$ cat config.mk
export PLATFORM = asap7
export DESIGN_NAME = ex_muldiv_ctrl
export DESIGN_NICKNAME = d
export VERILOG_FILES = /design/src/rtl/ex_muldiv_ctrl.sv
export SDC_FILE = /design/constraint.sdc
export NUM_CORES = 1
export LEC_CHECK = 0
export ABC_AREA = 1
export CAP_MARGIN = 20
export CELL_PAD_IN_SITES_DETAIL_PLACEMENT = 1
export CELL_PAD_IN_SITES_GLOBAL_PLACEMENT = 2
export CORE_MARGIN = 1
export CORE_UTILIZATION = 40
export CORNER = TC
export CTS_BUF_LIST = BUFx4_ASAP7_75t_R BUFx8_ASAP7_75t_R
export CTS_CLUSTER_DIAMETER = 5
export DETAILED_ROUTE_END_ITERATION = 6
export DONT_BUFFER_PORTS = 1
export PLACE_DENSITY_LB_ADDON = 0.1
export SYNTH_ARGS = -nofsm -noshare
export SYNTH_HDL_FRONTEND = slang
export SYNTH_SLANG_ARGS = --single-unit
$ cat constraint.sdc
# times in ps, capacitances in fF
create_clock -name clk -period 730 [get_ports clk]
set_input_delay 182.5 -clock clk [delete_from_list [all_inputs] [get_ports clk]]
set_output_delay 182.5 -clock clk [all_outputs]
set_load 0.5 [all_outputs]
$ cat src/rtl/ex_muldiv_ctrl.sv
// Multi-cycle MULT/MULTU/DIV/DIVU sequencer owning HI/LO; 32 shift-add or restoring steps.
// Accept cycle + 32 steps stalled, commit on the edge into DONE; flush aborts, MFHI/MFLO read is combinational.
module ex_muldiv_ctrl #(
  parameter int ITERS = 32,
  parameter int CNT_W = 6
) (
  input  logic        clk,
  input  logic        rst_n,
  input  logic        valid,
  input  logic        flush,
  input  logic [31:0] instr,
  input  logic [31:0] rdata1,
  input  logic [31:0] rdata2,
  output logic        stall,
  output logic        busy,
  output logic [31:0] hilo_rdata,
  output logic [31:0] hi,
  output logic [31:0] lo
);
  typedef enum logic [1:0] {IDLE, MUL, DIV, DONE} state_t;

  state_t             state;
  logic [CNT_W-1:0]   cnt;
  logic [63:0]        acc;
  logic [31:0]        opb;
  logic               neg_q;
  logic               neg_r;

  logic [5:0] funct;
  logic       special;
  logic       is_mult, is_multu, is_div, is_divu, is_mthi, is_mtlo, is_mfhi, is_mflo;
  logic       is_signed, start, last;
  logic [31:0] a_abs, b_abs;

  assign funct    = instr[5:0];
  assign special  = (instr[31:26] == 6'h00);
  assign is_mfhi  = special && (funct == 6'h10);
  assign is_mthi  = special && (funct == 6'h11);
  assign is_mflo  = special && (funct == 6'h12);
  assign is_mtlo  = special && (funct == 6'h13);
  assign is_mult  = special && (funct == 6'h18);
  assign is_multu = special && (funct == 6'h19);
  assign is_div   = special && (funct == 6'h1A);
  assign is_divu  = special && (funct == 6'h1B);

  assign is_signed = is_mult || is_div;
  assign start = valid && !flush && (state == IDLE) && (is_mult || is_multu || is_div || is_divu);
  assign last  = (cnt == CNT_W'(ITERS - 1));
  assign a_abs = (is_signed && rdata1[31]) ? -rdata1 : rdata1;
  assign b_abs = (is_signed && rdata2[31]) ? -rdata2 : rdata2;

  // Multiply step: conditional add into the upper half, then shift the 65-bit value right.
  logic [32:0] msum;
  logic [63:0] mul_nx;
  assign msum   = {1'b0, acc[63:32]} + (acc[0] ? {1'b0, opb} : 33'd0);
  assign mul_nx = {msum, acc[31:1]};

  // Divide step: acc holds {remainder, dividend/quotient}; restore when the trial subtract borrows.
  logic [32:0] dsh;
  logic [33:0] ddiff;
  logic [63:0] div_nx;
  assign dsh    = {acc[63:32], acc[31]};
  assign ddiff  = {1'b0, dsh} - {2'b00, opb};
  assign div_nx = {(ddiff[33] ? dsh[31:0] : ddiff[31:0]), acc[30:0], ~ddiff[33]};

  logic [63:0] prod_fix;
  assign prod_fix = neg_q ? -mul_nx : mul_nx;

  logic unused_bits;
  assign unused_bits = ^{instr[25:6], ddiff[32]};

  always_comb begin
    stall = 1'b0;
    if (rst_n) begin
      case (state)
        IDLE:     stall = start;
        MUL, DIV: stall = !flush;
        default:  stall = 1'b0;
      endcase
    end
  end

  assign hilo_rdata = is_mfhi ? hi : (is_mflo ? lo : 32'd0);

  always_ff @(posedge clk or negedge rst_n) begin
    if (!rst_n) begin
      state <= IDLE;
      busy  <= 1'b0;
      cnt   <= '0;
      acc   <= '0;
      opb   <= '0;
      neg_q <= 1'b0;
      neg_r <= 1'b0;
      hi    <= '0;
      lo    <= '0;
    end else begin
      case (state)
        IDLE: begin
          if (start) begin
            cnt   <= '0;
            neg_q <= is_signed && (rdata1[31] ^ rdata2[31]);
            neg_r <= is_signed && rdata1[31];
            busy  <= 1'b1;
            if (is_mult || is_multu) begin
              state <= MUL;
              acc   <= {32'd0, b_abs};
              opb   <= a_abs;
            end else begin
              state <= DIV;
              acc   <= {32'd0, a_abs};
              opb   <= b_abs;
            end
          end else if (valid && !flush) begin
            if (is_mthi) hi <= rdata1;
            if (is_mtlo) lo <= rdata1;
          end
        end
        MUL, DIV: begin
          if (flush) begin
            state <= IDLE;
            busy  <= 1'b0;
            cnt   <= '0;
          end else begin
            acc <= (state == MUL) ? mul_nx : div_nx;
            cnt <= cnt + 1'b1;
            if (last) begin
              state <= DONE;
              busy  <= 1'b0;
              cnt   <= '0;
              if (state == MUL) begin
                hi <= prod_fix[63:32];
                lo <= prod_fix[31:0];
              end else begin
                lo <= neg_q ? -div_nx[31:0]  : div_nx[31:0];
                hi <= neg_r ? -div_nx[63:32] : div_nx[63:32];
              end
            end
          end
        end
        default: begin
          state <= IDLE;
          busy  <= 1'b0;
        end
      endcase
    end
  end
endmodule
==> impl_metrics.py <==
metrics = {
    "detailed_routing": {
        "dr_wl_m3_um": 7100,
        "via_per_inst": 8.27,
        "first_pass_iters": 4,
        "routed_wl_um": 13300,
        "wl_m4_um": 1060,
        "antenna_left": 0,
        "wl_m2_um": 4600,
        "drt-initial-drc-count": 506,
        "vias": 30200,
        "drc": 0,
        "routed_wire_length_per_instance_um": 3.65,
    },
    "worst_hold_path": {
        "min_path_cells": 1,
        "hold_path_end": "hi[3]",
        "hold_path_class": "register to register",
        "hp-start": "hi[3]",
    },
    "worst_setup_path": {
        "r2r_slack_ps": 78,
        "crit_arrival_ps": 704,
        "r2r-end": "hi[19]",
        "end_kind": "register",
        "r2r_cells": 20,
        "critPathMaxFanout": 21,
        "rr_startpoint": "opb[21]",
        "cp.required_ps": 782,
        "critPathLaunch": "opb[21]",
        "critPathKind": "register to register",
        "startpoint_type": "register",
    },
    "floorplan": {
        "core_area_um2": 885,
        "start_util_pct": 40.3,
        "rows": 110,
        "io_pins": 198,
        "die_w_um": 31.9,
        "die_h_um": 31.9,
        "die-area_um2": 1020,
    },
    "clocking": {
        "cts_tree": "done",
        "cts_buffer_depth": 2,
        "numCtsBuffers": 17,
        "clockRootBuffer": "BUFx8",
        "clock_sinks": 171,
        "htree_levels": 4,
        "post_cts_resized": 0,
        "cts_hold_buf": 0,
        "clk_pin_slew_worst_paths_ps": 22,
        "post-cts-setup-buffer-count": 0,
        "clkLatencyLatePin_ps": 77,
    },
    "timing": {
        "slew_viol_final": 0,
        "fmax_ghz": 1.53,
        "fin_crit_ps": 652,
        "fin_setup_tns_ps": 0,
        "holdWs_ps": 57.6,
        "period_share_pct": 89.3,
        "slew_headroom_pct": 14.8,
        "rsz0062_at_grt": "false",
        "finalSetupViolCount": 0,
        "skew_ps": 10.1,
        "tightest_slew_ps": 273,
        "hold_viol_final": 0,
    },
    "power": {
        "p_per_area_nw_per_um2": 3360,
        "ir_worst_vdd_v": 0.00175,
        "p_leak_nw": 308,
    },
    "synth": {
        "yosys.area.top_type": "DFFASRHQNx1",
        "synth_common_cells": "INVx1, NAND2x1, NOR2x1, AO21x1, AOI21x1",
        "synth-main-ff-cell": "DFFASRHQNx1",
        "yosys_warnings": 1,
        "yosysMostFrequentCell": "INVx1",
        "ys_types": 44,
        "avgSynthCellArea_um2": 0.109,
        "synthArstFlopShare_pct": 100,
        "synth-seq-cells": 171,
        "synth_area_leaders": "DFFASRHQNx1, NAND2x1, NOR2x1",
        "syn_inst": 3264,
        "netlist.area_leader.share_pct": 18.2,
        "syn-cell-area_um2": 357,
        "seq_area_frac_synth_pct": 18.2,
    },
    "run": {
        "cap_violations": 0,
    },
    "final_layout": {
        "syn2layout_area_growth_pct": 4.25,
        "n_antenna_cell": 0,
        "fin_util_pct": 42.0,
        "drive_above_1_share_pct": 18.5,
        "stdcell_area_um2": 372,
        "fin_nets": 3464,
    },
    "global_route": {
        "track_usage_pct": 15.6,
        "grt_pass1_vias": 27400,
        "grt_first_pass_wirelength_um": 18300,
        "grt_start_max_net_pins": 173,
        "overflow": 0,
    },
    "place": {
        "io_buffers": 0,
        "dp_hpwl_um": 11200,
        "routabilityCongestion": 0.609,
        "dpl_cell_area_um2": 366,
    },
    "outcome": {
        "status": "finished, final reports clean",
    },
}
cells by family after synthesis:
group,after synthesis,share of synthesized area (%)
other,1,0.0123
AO/OA/AOI/OAI,1018,31.5
XOR/XNOR,175,7.90
adder cells (fa/ha/maj),4,0.168
AND/OR/NAND/NOR,1266,32.8
flip-flops,171,18.2
buffers and inverters,629,9.43
layout make-up:
class	instances	area (um^2)
fillers	6160	513
clock inverters	12	1.91
clock buffers	20	3.35
inverters	472	21.1
tie cells	171	7.48
repair buffers	67	6.97
flip-flops and latches	171	64.8
multi-input cells	2463	258
well taps	276	8.05
flip-flops by register name (all words and copies together) (netlist names):
| signal | count |
|---|---|
| cnt | 6 |
| lo | 32 |
| neg_r | 1 |
| neg_q | 1 |
| acc | 64 |
| state | 2 |
| hi | 32 |
| opb | 32 |
| busy | 1 |
report_power, final:
| part | switching [mW] | internal (mW) |
|---|---|---|
| Sequential | 0.0412 | 0.253 |
| Combinational | 0.476 | 0.257 |
| Clock | 0.126 | 0.0986 |
| Total | 0.643 | 0.608 |
critical path, cell delays in order, from the launching register on:
cell and delay (ps):
DFFASRHQNx1 91, INVx1 34, NAND2x1 16, NAND2x1 29
NOR2x2 25, AND2x4 28, INVx1 11, OAI21x1 15
AOI21x1 17, OAI21x1 34, BUFx6f 44, NAND2x2 18
OAI21x1 36, NAND2x1 36, NOR2x2 28, NAND2x1 30
OAI21x1 41, OAI21x1 25, AND2x2 29, OAI21x1 12
AOI21x1 14
layout by cell type, fill, tap and decap left out, drive strengths merged, types with 119 or more instances in the layout:
cell,count
TIEHI,171
INV,481
NOR2,363
AO21,287
AND3,151
OA21,119
DFFASRHQN,171
OAI21,220
XOR2,133
AOI21,227
NAND2,453
routing by layer:
metal,part of all wire [%],vias up,global-route usage (%)
M3,53,1684,35.3
M1,-,10800,-
M2,35,17500,31.7
M4,8.0,255,3.94
M5,4.2,6,4.09
M7,0,-,0
M6,0.0075,2,0
worst max path at each step:
| stage | endpoint | slack (ps) |
|---|---|---|
| floorplan | stall | 146 |
| global placement | hi[27] | 89 |
| detailed placement | hi[27] | 83 |
| CTS | hi[27] | 82 |
| global route | hi[27] | 55 |
| finish | hi[19] | 78 |
through the flow:
step / std cells / setup WS [ps] / total power, mW
after floorplan: 3434 / 146 / 0.916
after global placement: 3619 / 88.7 / 1.02
after detailed placement: 3619 / 82.9 / 1.03
after CTS: 3651 / 82.1 / 1.25
after global routing: 3652 / 55.0 / 1.29
final: 3652 / 77.8 / 1.25
Note: power is estimated with default switching activity, not from simulation.
